File: src/rtl/cbd_sampler.sv
// Centred-binomial sampler for the Kyber noise path.
// Consumes a PRF byte stream over a ready/valid input bus and emits one
// 256-coefficient polynomial, LANES coefficients per output beat, with
// eta selectable per polynomial (2 or 3). Output coefficients are either
// signed 3-bit values (MODQ=0) or reduced into [0, 3329) (MODQ=1).
module cbd_sampler #(
    parameter int IW    = 64,
    parameter int LANES = 8,
    parameter int MODQ  = 0,
    localparam int CW   = (MODQ != 0) ? 12 : 3
) (
    input  logic                  i_clk,
    input  logic                  i_rstn,
    input  logic                  i_start,
    input  logic [1:0]            i_eta,
    input  logic [IW-1:0]         i_ibytes,
    input  logic                  i_ibytes_valid,
    output logic                  o_ibytes_ready,
    output logic [LANES*CW-1:0]   o_coeffs,
    output logic                  o_coeffs_valid,
    input  logic                  i_coeffs_ready,
    output logic                  o_done,
    output logic                  o_err
);

    // Bit buffer holds one input word plus the largest beat's worth of
    // leftover bits, so an append is always possible once a beat drains.
    localparam int BW     = IW + 6 * LANES;
    localparam int FW     = $clog2(BW + 1);
    localparam int NBEATS = 256 / LANES;
    localparam int BCW    = $clog2(NBEATS + 1);
    localparam int BUDW   = 11;                 // holds up to 3*512 bits
    localparam logic [11:0] Q = 12'd3329;

    typedef enum logic [1:0] {
        S_IDLE,
        S_RUN,
        S_DONE
    } state_t;

    state_t                state;
    state_t                state_next;

    logic [BW-1:0]         bits;                // bit 0 is the oldest stream bit
    logic [FW-1:0]         fill;
    logic [BUDW-1:0]       budget;              // input bits still to accept
    logic [BCW-1:0]        beats_left;          // beats still to form
    logic                  eta_is3;             // latched eta: 0 -> 2, 1 -> 3
    logic [LANES*CW-1:0]   coeffs;
    logic                  coeffs_valid;
    logic                  err;

    logic                  start_ok;
    logic                  start_bad;
    logic                  ibytes_ready;
    logic                  in_take;
    logic                  out_take;
    logic                  beat_fire;
    logic [FW-1:0]         need;
    logic [IW-1:0]         word_lsb;
    logic [BW-1:0]         kept;
    logic [FW-1:0]         kept_fill;
    logic [BW-1:0]         bits_next;
    logic [FW-1:0]         fill_next;
    logic [LANES*CW-1:0]   beat_next;

    // One coefficient from a group of 2*eta stream bits (grp[0] is first).
    function automatic logic [CW-1:0] lane_value(input logic [5:0] grp,
                                                 input logic       is3);
        logic [1:0] a;
        logic [1:0] b;
        logic [2:0] c;
        if (is3) begin
            a = {1'b0, grp[0]} + {1'b0, grp[1]} + {1'b0, grp[2]};
            b = {1'b0, grp[3]} + {1'b0, grp[4]} + {1'b0, grp[5]};
        end else begin
            a = {1'b0, grp[0]} + {1'b0, grp[1]};
            b = {1'b0, grp[2]} + {1'b0, grp[3]};
        end
        c = {1'b0, a} - {1'b0, b};
        if (MODQ != 0) begin
            // Adding the sign-extended negative value to q wraps into 3326..3328.
            return CW'(c[2] ? (Q + {{9{1'b1}}, c}) : {9'b0, c});
        end else begin
            return CW'(c);
        end
    endfunction

    // Handshake and control decode from registered state.
    assign start_ok     = (state == S_IDLE) && i_start &&  i_eta[1];
    assign start_bad    = (state == S_IDLE) && i_start && !i_eta[1];
    assign ibytes_ready = (state == S_RUN) && (budget != '0) &&
                          (int'(fill) + IW <= BW);
    assign in_take      = i_ibytes_valid && ibytes_ready;
    assign out_take     = coeffs_valid && i_coeffs_ready;
    assign need         = eta_is3 ? FW'(6 * LANES) : FW'(4 * LANES);
    assign beat_fire    = (state == S_RUN) && (beats_left != '0) &&
                          (fill >= need) && (!coeffs_valid || i_coeffs_ready);

    // Reorder the input word so stream bit n sits at word_lsb[n]:
    // first byte at the top of the bus, LSB first within each byte.
    always_comb begin
        word_lsb = '0;
        for (int i = 0; i < IW / 8; i++) begin
            word_lsb[8*i +: 8] = i_ibytes[IW-1-8*i -: 8];
        end
    end

    // Next buffer contents: drop the bits of a forming beat, then append
    // the accepted word right above whatever remains.
    always_comb begin
        // NOTE: every always_comb output gets a default first so no path can leave it unassigned and infer a latch.
        kept      = beat_fire ? (bits >> need) : bits;
        kept_fill = beat_fire ? (fill - need) : fill;
        bits_next = kept;
        fill_next = kept_fill;
        if (in_take) begin
            bits_next = kept | ({{(BW-IW){1'b0}}, word_lsb} << kept_fill);
            fill_next = kept_fill + FW'(IW);
        end
    end

    // Coefficient extraction for the beat at the head of the buffer.
    always_comb begin
        beat_next = '0;
        for (int j = 0; j < LANES; j++) begin
            beat_next[CW*j +: CW] = lane_value(
                eta_is3 ? bits[6*j +: 6] : {2'b00, bits[4*j +: 4]}, eta_is3);
        end
    end

    // Next-state logic: IDLE -> RUN on a legal start, RUN -> DONE once the
    // final beat is accepted, DONE lasts exactly one cycle.
    always_comb begin
        state_next = state;
        case (state)
            S_IDLE:  if (start_ok) state_next = S_RUN;
            S_RUN:   if (out_take && (beats_left == '0)) state_next = S_DONE;
            S_DONE:  state_next = S_IDLE;
            default: state_next = S_IDLE;
        endcase
    end

    // State register.
    always_ff @(posedge i_clk) begin
        // NOTE: sequential state uses non-blocking assignments so every register samples pre-edge values.
        if (!i_rstn) begin
            state <= S_IDLE;
        end else begin
            state <= state_next;
        end
    end

    // Datapath registers: bit buffer, budget, beat counter, output beat, error pulse.
    always_ff @(posedge i_clk) begin
        if (!i_rstn) begin
            // NOTE: the bit buffer is reset along with its fill count so a mid-run reset discards stale stream bits.
            bits         <= '0;
            fill         <= '0;
            budget       <= '0;
            beats_left   <= '0;
            eta_is3      <= 1'b0;
            coeffs       <= '0;
            coeffs_valid <= 1'b0;
            err          <= 1'b0;
        end else begin
            err <= start_bad;
            if (start_ok) begin
                eta_is3    <= i_eta[0];
                budget     <= i_eta[0] ? BUDW'(1536) : BUDW'(1024);
                beats_left <= BCW'(NBEATS);
                bits       <= '0;
                fill       <= '0;
            end else begin
                bits <= bits_next;
                fill <= fill_next;
                if (in_take) begin
                    budget <= budget - BUDW'(IW);
                end
                if (beat_fire) begin
                    beats_left <= beats_left - BCW'(1);
                end
            end
            if (beat_fire) begin
                coeffs       <= beat_next;
                coeffs_valid <= 1'b1;
            end else if (out_take) begin
                coeffs_valid <= 1'b0;
            end
        end
    end

    assign o_ibytes_ready = ibytes_ready;
    assign o_coeffs       = coeffs;
    assign o_coeffs_valid = coeffs_valid;
    assign o_done         = (state == S_DONE);
    assign o_err          = err;

endmodule
File: config.mk
export PLATFORM = ihp-sg13g2
export DESIGN_NAME = cbd_sampler
export DESIGN_NICKNAME = d
export VERILOG_FILES = /design/src/rtl/cbd_sampler.sv
export SDC_FILE = /design/constraint.sdc
export NUM_CORES = 1
export LEC_CHECK = 0
export BUFFER_PORTS_ARGS = -buffer_cell sg13g2_buf_4
export CAP_MARGIN = 25
export CELL_PAD_IN_SITES_DETAIL_PLACEMENT = 1
export CELL_PAD_IN_SITES_GLOBAL_PLACEMENT = 2
export CORE_ASPECT_RATIO = 1.1
export CORE_UTILIZATION = 40
export CTS_BUF_LIST = sg13g2_buf_4 sg13g2_buf_8
export CTS_CLUSTER_SIZE = 8
export DETAILED_ROUTE_END_ITERATION = 6
export PLACE_DENSITY_LB_ADDON = 0.1
export SLEW_MARGIN = 10
export SYNTH_ARGS = -nofsm -noshare
export SYNTH_HDL_FRONTEND = slang
export SYNTH_SLANG_ARGS = --single-unit
File: constraint.sdc
create_clock -name i_clk -period 1.7 [get_ports i_clk]
set_input_delay 0.34 -clock i_clk [delete_from_list [all_inputs] [get_ports i_clk]]
set_output_delay 0.34 -clock i_clk [all_outputs]
set_load 0.005 [all_outputs]
==> impl_metrics.yaml, run 1 <==
clock_tree:
  clk_transition_reported_paths_ns: 0.03
  cts_max_path_buffers: 3
  cts_tree: "built"
  worstSkewPairLatency_ns: 0.31
  tritoncts.num_buffers: 49
  clock_sinks: 155
  holdBufCountCts: 0
  cts_max_level: 5
  cts_root_buf: "sg13g2_buf_8"
sta:
  number_of_max_fanout_violations_in_the_final_report: 1
  finalWorstPathRequiredPeriod_ns: 1.602
  fmax_mhz: 624.1
  max_slew_margin_pct: 80.25
  worst_margin_pin_slew_ns: 0.4951
  final.setup_skew_ns: 0.007445
  final.period_utilization_pct: 94.26
  total_count_of_hold_check_failures_in_the_final_report: 0
  final_max_slew_viol_count: 0
  setup_violations: 0
  grt_setup_unrepaired: "yes"
  whs_ns: 0.1710
  timing.final.ws_setup_ns: 0.09766
synth:
  dominant_cell_by_count_in_the_synthesized_netlist: "sg13g2_a21oi_1"
  synth_area_sq_um: 18740
  number_of_standard_cells_after_synthesis: 1305
  synth.yosys.seq_area_share_pct: 40.52
  synth_largest_type_area_fraction_pct: 40.52
  synth_seq_cells: 155
  netlist_top_cells_area: "sg13g2_dfrbpq_1, sg13g2_a21oi_1, sg13g2_o21ai_1, sg13g2_nor2_1, sg13g2_mux2_1"
  synth_top_cell_by_area: "sg13g2_dfrbpq_1"
  yosys_most_used_dff: "sg13g2_dfrbpq_1"
  ys.warnings.count: 1
  ys_top_cells_by_count: "sg13g2_a21oi_1, sg13g2_dfrbpq_1, sg13g2_nor2_1, sg13g2_o21ai_1, sg13g2_buf_1"
  yosysUniqueCellTypes: 33
  syn_area_per_cell_sq_um: 14.36
final_layout:
  fin_nets: 1781
  nFillCells: 3249
  sequential_cell_area_sq_um: 7597
  final_core_util_pct: 52.32
  layout-drive-gt1-share_pct: 15.41
  synthToLayoutAreaGrowth_pct: 28.22
  post-route-cell-area_sq_um: 24030
  antenna_cells_inserted: 0
  area_occupied_by_multi_input_gates_sq_um: 10020
floorplanning:
  die-width_microns: 241.4
  io_pins: 99
  nWellTaps: 0
  core_region_area_sq_um: 45920
  initial_core_util_pct: 40.80
  std_cell_rows: 59
  die_area_sq_um: 63240
  chip_height_microns: 262.0
global_routing:
  initial_antenna_violation_count: 0
  grt_pass1_wl_microns: 79260
  grt_max_degree: 17
  first_global_vias: 10950
  global_route.usage.total_pct: 10.96
  globalRoute.totalOverflow: 0
critical_path:
  worst-endpoint-arrival_ns: 1.78
  worst-setup-path-type: "flop to flop"
  cp_max_fo: 5
  r2r.worst_path.cells: 11
  cp.required_ns: 1.87
  end_kind: "flop"
  crit_path_start_kind: "flop"
placed_design:
  routabilityCongestion: 0.4861
  dpl_worst_slack_ns: -0.1662
  placedInstanceArea_sq_um: 22650
  dp_hpwl_microns: 42670
  numPortBuffers: 98
detailed_routing:
  via_count: 10200
  drt-initial-drc-count: 508
  drtPass1Iterations: 4
  postRouteAntennaNets: 0
  postRouteWirelength_microns: 52270
  route.detailed.wl_per_inst_microns: 30.51
  drc: 0
  via_per_inst: 5.956
pwr:
  leakagePower_nw: 1345
  irDropWorstVdd_mv: 9.115
  total_power_mw: 8.879
  power_per_cell_area_nw_per_um2: 369.5
hold_path:
  worst_hold_path_type: "primary input to flop"
  whs_path_depth: 2
status:
  failing_checks: "max-fanout violations"
  run_status: "finished with violations"
job:
  maxCapViolations: 0
==> metal layers <==
| layer | vias to the layer above | global-route usage [%] | wire length, microns |
|---|---|---|---|
| Metal1 | 5385 | - | - |
| Metal2 | 4694 | 25.65 | 26390 |
| Metal3 | 123 | 18.68 | 24710 |
| Metal4 | 0 | 0.1440 | 1173 |
| Metal5 | - | 0 | 0 |
==> power breakdown <==
| group | total, mW | internal (mW) | switching, mW |
|---|---|---|---|
| registers | 5.01 | 4.98 | 0.0258 |
| clock network | 3.34 | 2.12 | 1.22 |
| logic | 0.530 | 0.216 | 0.313 |
==> final timing paths <==
kind | slack [ns] | startpoint | end
worst max-delay path | 0.1 | beats_left[4] | bits[34]
worst min-delay path | 0.17 | i_eta[1] | o_err
worst max register to register | 0.1 | beats_left[4] | bits[34]
worst min register to register | 0.29 | o_coeffs[4] | o_coeffs[4]
==> critical path, stage by stage (launching register included) <==
cell and delay [ns]:
sg13g2_dfrbpq_2 0.20, sg13g2_nor4_2 0.18, sg13g2_a221oi_1 0.12, sg13g2_buf_4 0.11
sg13g2_buf_2 0.09, sg13g2_a21o_1 0.13, sg13g2_buf_2 0.11, sg13g2_nor4_2 0.13
sg13g2_buf_8 0.12, sg13g2_buf_4 0.11, sg13g2_a221oi_1 0.08, sg13g2_a21oi_1 0.10
==> stage by stage <==
step / setup TNS, ns / std cells
global route: -0.1257 / 1713
global placement: -0.007087 / 1649
finish: 0 / 1713
floorplan: 0 / 1459
detailed placement: -2.531 / 1651
CTS: 0 / 1707
==> sequential cells by signal (all words and copies together) (netlist names) <==
name            flops
fill                3
eta_is3             1
o_coeffs_valid      1
bits              112
o_err               1
state               2
beats_left          6
o_coeffs           24
budget              5
==> what timing repair did <==
item	4_1_cts	5_1_grt
gates cloned	0	0
gates resized for setup	5	22
pin swaps	3	8
setup endpoints to repair	12	73
setup buffers	2	6
==> kinds of logic (layout without fill, tap and decap cells) <==
logic type,count (synthesis),after routing,synth area share (%)
AO/OA/AOI/OAI,467,467,24.82
flip-flops,155,155,40.52
AND/OR/NAND/NOR,433,433,20.07
other,1,155,0.03873
multiplexers,35,35,3.389
XOR/XNOR,64,64,4.958
buffers and inverters,150,404,6.197
==> cell usage in the layout (no fill, tap or decap), types with 46 or more instances in the layout <==
cell	count
sg13g2_nand2_1	46
sg13g2_dfrbpq_1	153
sg13g2_a21oi_1	219
sg13g2_nand3_1	67
sg13g2_nor2_1	147
sg13g2_o21ai_1	139
sg13g2_and2_1	63
sg13g2_buf_4	123
sg13g2_buf_8	89
sg13g2_buf_1	126
sg13g2_tiehi	155
==> area by class of cell <==
cell class              instances  share of cell area [%]
repair buffers                324                   16.48
multi-input cells             999                   41.71
tie cells                     155                   4.682
clock inverters                 5                  0.1133
clock buffers                  49                   4.810
inverters                      26                  0.5890
flip-flops and latches        155                   31.62
Note: power is estimated with default switching activity, not from simulation.
==> run 2: changes to the inputs <==
Clock period 1.7 ns to 1.8 ns, I/O delays scaled along.
==> run 2 against run 1 <==
Against the previous run:
- largest power group unchanged
- cell count fell by 1.8%
- maximum frequency fell by 4.1%
- critical path depth fell by 2
- global-route usage fell by 0.12 points
- the run still ends with max-fanout violations unresolved
- sequential share of layout area rose by 0.81 points
- total power fell by 5.4%
- utilization fell by 1.3 points
- design area fell by 2.6%
- count of clock-buffer cells in the layout did not move
- setup slack improved by 0.032 ns
- critical path type unchanged
- wire length fell by 1.4%
==> impl_metrics.yaml, run 2 (same netlist as run 1, synthesis figures left out) <==
status:
  run_status: "finished with violations"
  failing_checks: "max-fanout violations"
pwr:
  power_per_cell_area_nw_per_um2: 358.8
  irDropWorstVdd_mv: 10.19
  switchingPower_mw: 1.498
  p_int_mw: 6.900
  switch_share_pct: 17.84
  leakagePower_nw: 1373
  clockPowerShare_pct: 37.9
  power.combinational.fraction_pct: 5.9
  seq_power_share_pct: 56.3
sta:
  finalWorstPathRequiredPeriod_ns: 1.671
  setup_violations: 0
  max_slew_margin_pct: 87.37
  grt_setup_unrepaired: "no"
  final.setup_skew_ns: 0.006711
  final.setup.tns_ns: 0
  number_of_max_fanout_violations_in_the_final_report: 1
  fmax_mhz: 598.6
  final.period_utilization_pct: 92.81
  final_max_slew_viol_count: 0
  total_count_of_hold_check_failures_in_the_final_report: 0
  worst_margin_pin_slew_ns: 0.3166
clock_tree:
  cts_max_level: 5
  cts_root_buf: "sg13g2_buf_8"
  tritoncts.num_buffers: 49
  cts_tree: "built"
  clk_transition_reported_paths_ns: 0.03
  worstSkewPairLatency_ns: 0.31
  clock_sinks: 155
  cts_max_path_buffers: 3
placed_design:
  numPortBuffers: 98
  dp_hpwl_microns: 42240
  place.detailed.instances: 1627
  routabilityCongestion: 0.4953
floorplanning:
  die-width_microns: 241.4
  io_pins: 99
  nWellTaps: 0
  die_area_sq_um: 63240
  initial_core_util_pct: 40.80
  chip_height_microns: 262.0
  core_region_area_sq_um: 45920
  std_cell_rows: 59
global_routing:
  initial_antenna_violation_count: 0
  first_global_vias: 10990
  grt_max_degree: 17
  globalRoute.totalOverflow: 0
  global_route.usage.total_pct: 10.85
  grt_pass1_wl_microns: 78570
critical_path:
  r2r.worst_path.cells: 9
  end_kind: "flop"
  cp_max_fo: 8
  crit_path_start_kind: "flop"
  worst-endpoint-arrival_ns: 1.85
  worst-setup-path-type: "flop to flop"
  regToRegSetupSlack_ns: 0.13
  cp.required_ns: 1.98
detailed_routing:
  detailroute.wirelength.metal4_microns: 846
  wl_metal2_microns: 26380
  drtPass1Iterations: 5
  postRouteAntennaNets: 0
  metal3_wire_len_microns: 24220
  postRouteWirelength_microns: 51520
  via_per_inst: 6.121
  route.detailed.wl_per_inst_microns: 30.63
  drc: 0
  via_count: 10300
  drt-initial-drc-count: 509
job:
  maxCapViolations: 0
final_layout:
  top_register: "bits"
  final_common_cell: "sg13g2_a21oi_1"
  antenna_cells_inserted: 0
  layout-drive-gt1-share_pct: 13.85
  fin_nets: 1750
  largest_reg_flops: 112
  mostFrequentLayoutCells: "sg13g2_a21oi_1, sg13g2_dfrbpq_1, sg13g2_tiehi, sg13g2_nor2_1, sg13g2_o21ai_1"
  layoutNonFillerInstCount: 1682
  synthToLayoutAreaGrowth_pct: 24.95
hold_path:
  worst_hold_path_type: "primary input to flop"
  whs_path_depth: 2
## run 2: changes by cell type in the layout (fill, tap and decap cells not counted), moves of 3 or more
cell,change
sg13g2_nand2_2,-3
sg13g2_buf_1,-10
sg13g2_buf_8,-20
sg13g2_nand2_1,+3
sg13g2_buf_4,-3
## run 2: power groups by stage
stage               combinational, mW  sequential (mW)  clock [mW]
finish                          0.493             4.73        3.18
global route                    0.545             4.73        3.38
floorplan                       0.245             4.75           0
CTS                             0.488             4.73        3.21
detailed placement              0.485             4.77           0
global placement                0.482             4.77           0
## run 2: worst max-delay path, cell delays in order (launching register included)
cell and delay [ns]:
sg13g2_dfrbpq_1 0.21, sg13g2_nor4_2 0.18, sg13g2_a221oi_1 0.14, sg13g2_buf_8 0.12
sg13g2_a21o_1 0.12, sg13g2_buf_1 0.13, sg13g2_nor2_1 0.28, sg13g2_buf_1 0.19
sg13g2_nand3_1 0.10, sg13g2_a21oi_1 0.08
## run 2: stage by stage
stage               power, mW  util [%]  instance area (sq um)  hold WS, ns  worst slack (ns)
floorplan               4.999         -                  19860       0.2719            0.3120
finish                  8.400     50.99                  23410       0.1926            0.1294
detailed placement      5.253     48.39                  22220       0.2843           0.01416
global route            8.654     50.99                  23410       0.1608         0.0009750
CTS                     8.428     50.96                  23400       0.1698            0.1030
global placement        5.250     48.39                  22220       0.2792           0.06819
## run 2: timing repair
item | CTS | global route
gates resized for setup | 0 | 1
hold buffers | 0 | 0
hold endpoints to repair | 0 | 0
setup endpoints to repair | 0 | 19
setup buffers | 0 | 1
## run 2: path summary, 6_finish.rpt
check | startpoint | to
worst max-delay path | beats_left[2] | bits[98]
worst min-delay path | i_eta[1] | o_err
worst max register to register | beats_left[2] | bits[98]
worst min register to register | o_coeffs[7] | o_coeffs[7]
## run 2: layer usage
layer   global-route usage (%)  vias to the layer above  part of all wire [%]
Metal1                       -                     5302                     -
Metal2                   25.51                     4837                    51
Metal3                   18.41                      152                    47
Metal4                 0.02743                        5                   1.6
Metal5                 0.04961                        -                  0.14
## run 2: final cells by class
| cell class | instances | area, sq um |
|---|---|---|
| Multi-Input combinational cell | 999 | 9981 |
| Inverter | 26 | 141.5 |
| Fill cell | 3268 | 22510 |
| Timing Repair Buffer | 293 | 3391 |
| Clock buffer | 49 | 1156 |
| Sequential cell | 155 | 7593 |
| Tie cell | 155 | 1125 |
| Clock inverter | 5 | 27.22 |
==> run 3: changes to the inputs <==
Settings changed: SETUP_SLACK_MARGIN from default to 0.2.
==> run 3 against run 2 <==
Against the previous run:
- the run still ends with max-fanout violations unresolved
- utilization increased by 1.5 points
- worst hold slack about the same
- highest routed layer unchanged
- wire length increased by 2.0%
- register-to-register slack improved by 0.02 ns
- combinational power increased by 4.1%
- non-clock buffer count increased by 30
- maximum frequency increased by 1.4%
- via count increased by 1.8%
- critical path depth decreased by 1
==> impl_metrics.yaml, run 3 (same netlist as run 1, synthesis figures left out) <==
status:
  run_status: "finished with violations"
  failing_checks: "max-fanout violations"
global_routing:
  first_global_vias: 11030
  grt_pass1_wl_microns: 78810
  global_route.usage.total_pct: 10.87
  globalRoute.totalOverflow: 0
  grt_max_degree: 17
  initial_antenna_violation_count: 0
pwr:
  p_int_mw: 6.915
  leakagePower_nw: 1339
  clockPowerShare_pct: 37.8
  switchingPower_mw: 1.512
  total_power_mw: 8.429
  power_per_cell_area_nw_per_um2: 349.5
  seq_power_share_pct: 56.1
  switch_share_pct: 17.94
  irDropWorstVdd_mv: 11.74
  power.combinational.fraction_pct: 6.1
critical_path:
  critical_path.reg2reg.startpoint: "beats_left[5]"
  crit_path_start_kind: "flop"
  cp.required_ns: 1.94
  worst-endpoint-arrival_ns: 1.79
  end_kind: "flop"
  regToRegSetupSlack_ns: 0.15
  critical_path.reg2reg.endpoint: "bits[99]"
  r2r.worst_path.cells: 8
  cp_max_fo: 8
  worst-setup-path-type: "flop to flop"
clock_tree:
  clk_transition_reported_paths_ns: 0.03
  clock_sinks: 155
  tritoncts.num_buffers: 49
  cts_root_buf: "sg13g2_buf_8"
  cts_max_path_buffers: 3
  cts_max_level: 5
  worstSkewPairLatency_ns: 0.31
  cts_tree: "built"
  holdBufCountCts: 0
detailed_routing:
  detailroute.wirelength.metal4_microns: 1016
  via_count: 10480
  drc: 0
  drt-initial-drc-count: 571
  route.detailed.wl_per_inst_microns: 30.70
  metal3_wire_len_microns: 24470
  via_per_inst: 6.123
  drtPass1Iterations: 5
  postRouteAntennaNets: 0
  wl_metal2_microns: 27010
  postRouteWirelength_microns: 52570
floorplanning:
  std_cell_rows: 59
  io_pins: 99
  core_region_area_sq_um: 45920
  initial_core_util_pct: 40.80
  chip_height_microns: 262.0
  die-width_microns: 241.4
  nWellTaps: 0
  die_area_sq_um: 63240
hold_path:
  timing.hold.worst.start: "i_eta[1]"
  min_delay_worst_endpoint: "o_err"
  whs_path_depth: 2
  worst_hold_path_type: "primary input to flop"
sta:
  setup_violations: 0
  final_max_slew_viol_count: 0
  worst_margin_pin_slew_ns: 0.3070
  final.setup.tns_ns: 0
  number_of_max_fanout_violations_in_the_final_report: 1
  final.setup_skew_ns: 0.006057
  max_slew_margin_pct: 87.76
  final.period_utilization_pct: 91.55
  total_count_of_hold_check_failures_in_the_final_report: 0
  finalWorstPathRequiredPeriod_ns: 1.648
  fmax_mhz: 606.8
  grt_setup_unrepaired: "yes"
final_layout:
  sequential_cell_area_sq_um: 7606
  nFillCells: 3243
  area_occupied_by_multi_input_gates_sq_um: 10070
  final_common_cell: "sg13g2_a21oi_1"
  top_register: "bits"
  mostFrequentLayoutCells: "sg13g2_a21oi_1, sg13g2_tiehi, sg13g2_dfrbpq_1, sg13g2_nor2_1, sg13g2_o21ai_1"
  final_core_util_pct: 52.51
  layout-drive-gt1-share_pct: 17.29
  layoutNonFillerInstCount: 1712
  largest_reg_flops: 112
  fin_nets: 1780
  post-route-cell-area_sq_um: 24120
  antenna_cells_inserted: 0
  synthToLayoutAreaGrowth_pct: 28.69
placed_design:
  placedInstanceArea_sq_um: 22220
  routabilityCongestion: 0.4953
  dp_hpwl_microns: 42240
  numPortBuffers: 98
  place.detailed.instances: 1627
job:
  maxCapViolations: 0
## run 3: power groups by stage
stage,combinational (mW),sequential (mW),clock [mW]
after floorplan,0.245,4.75,0
after global placement,0.482,4.77,0
after detailed placement,0.485,4.77,0
after CTS,0.492,4.73,3.21
after global routing,0.566,4.73,3.38
final,0.513,4.73,3.19
## run 3: repair_timing
| item | CTS | global route |
|---|---|---|
| gates resized for setup | 14 | 78 |
| setup buffers | 10 | 21 |
| pin swaps | 10 | 70 |
| endpoints found under the setup margin | 70 | 138 |
## run 3: worst max path at each step
stage / from / endpoint / slack, ns / cells after the start
6_report: beats_left[5] / bits[99] / 0.15 / 8
2_1_floorplan: i_rstn / bits[82] / 0.31 / 11
5_1_grt: beats_left[5] / bits[44] / 0.12 / 10
3_5_place_dp: i_coeffs_ready / bits[99] / 0.01 / 9
3_3_place_gp: i_coeffs_ready / bits[47] / 0.07 / 11
4_1_cts: beats_left[4] / bits[59] / 0.20 / 10
## run 3: layout make-up
| class | instances | share of cell area [%] |
|---|---|---|
| Clock buffer | 49 | 4.793 |
| Clock inverter | 5 | 0.1129 |
| Tie cell | 155 | 4.665 |
| Sequential cell | 155 | 31.54 |
| Multi-Input combinational cell | 999 | 41.77 |
| Timing Repair Buffer | 323 | 16.53 |
| Inverter | 26 | 0.5869 |
## run 3: worst max-delay path, cell delays in order, from the launching register on
cell and delay (ns):
sg13g2_dfrbpq_2 0.19, sg13g2_nor4_2 0.21, sg13g2_a221oi_1 0.15, sg13g2_buf_8 0.12, sg13g2_buf_8 0.08, sg13g2_or2_1 0.11
sg13g2_a21oi_1 0.26, sg13g2_a22oi_1 0.14, sg13g2_a221oi_1 0.21
## run 3: per-stage QoR
| step | worst slack (ns) | hold WS (ns) |
|---|---|---|
| floorplan | 0.3120 | 0.2719 |
| global placement | 0.06819 | 0.2792 |
| detailed placement | 0.01416 | 0.2843 |
| CTS | 0.2009 | 0.1698 |
| global route | 0.1234 | 0.1608 |
| finish | 0.1520 | 0.1927 |
## run 3: layer usage
metal	up-vias	global-route usage, %	share of wire (%)
Metal1	5369	-	-
Metal2	4945	25.58	51
Metal3	164	18.45	47
Metal4	4	0.02743	1.9
Metal5	-	0.04961	0.14
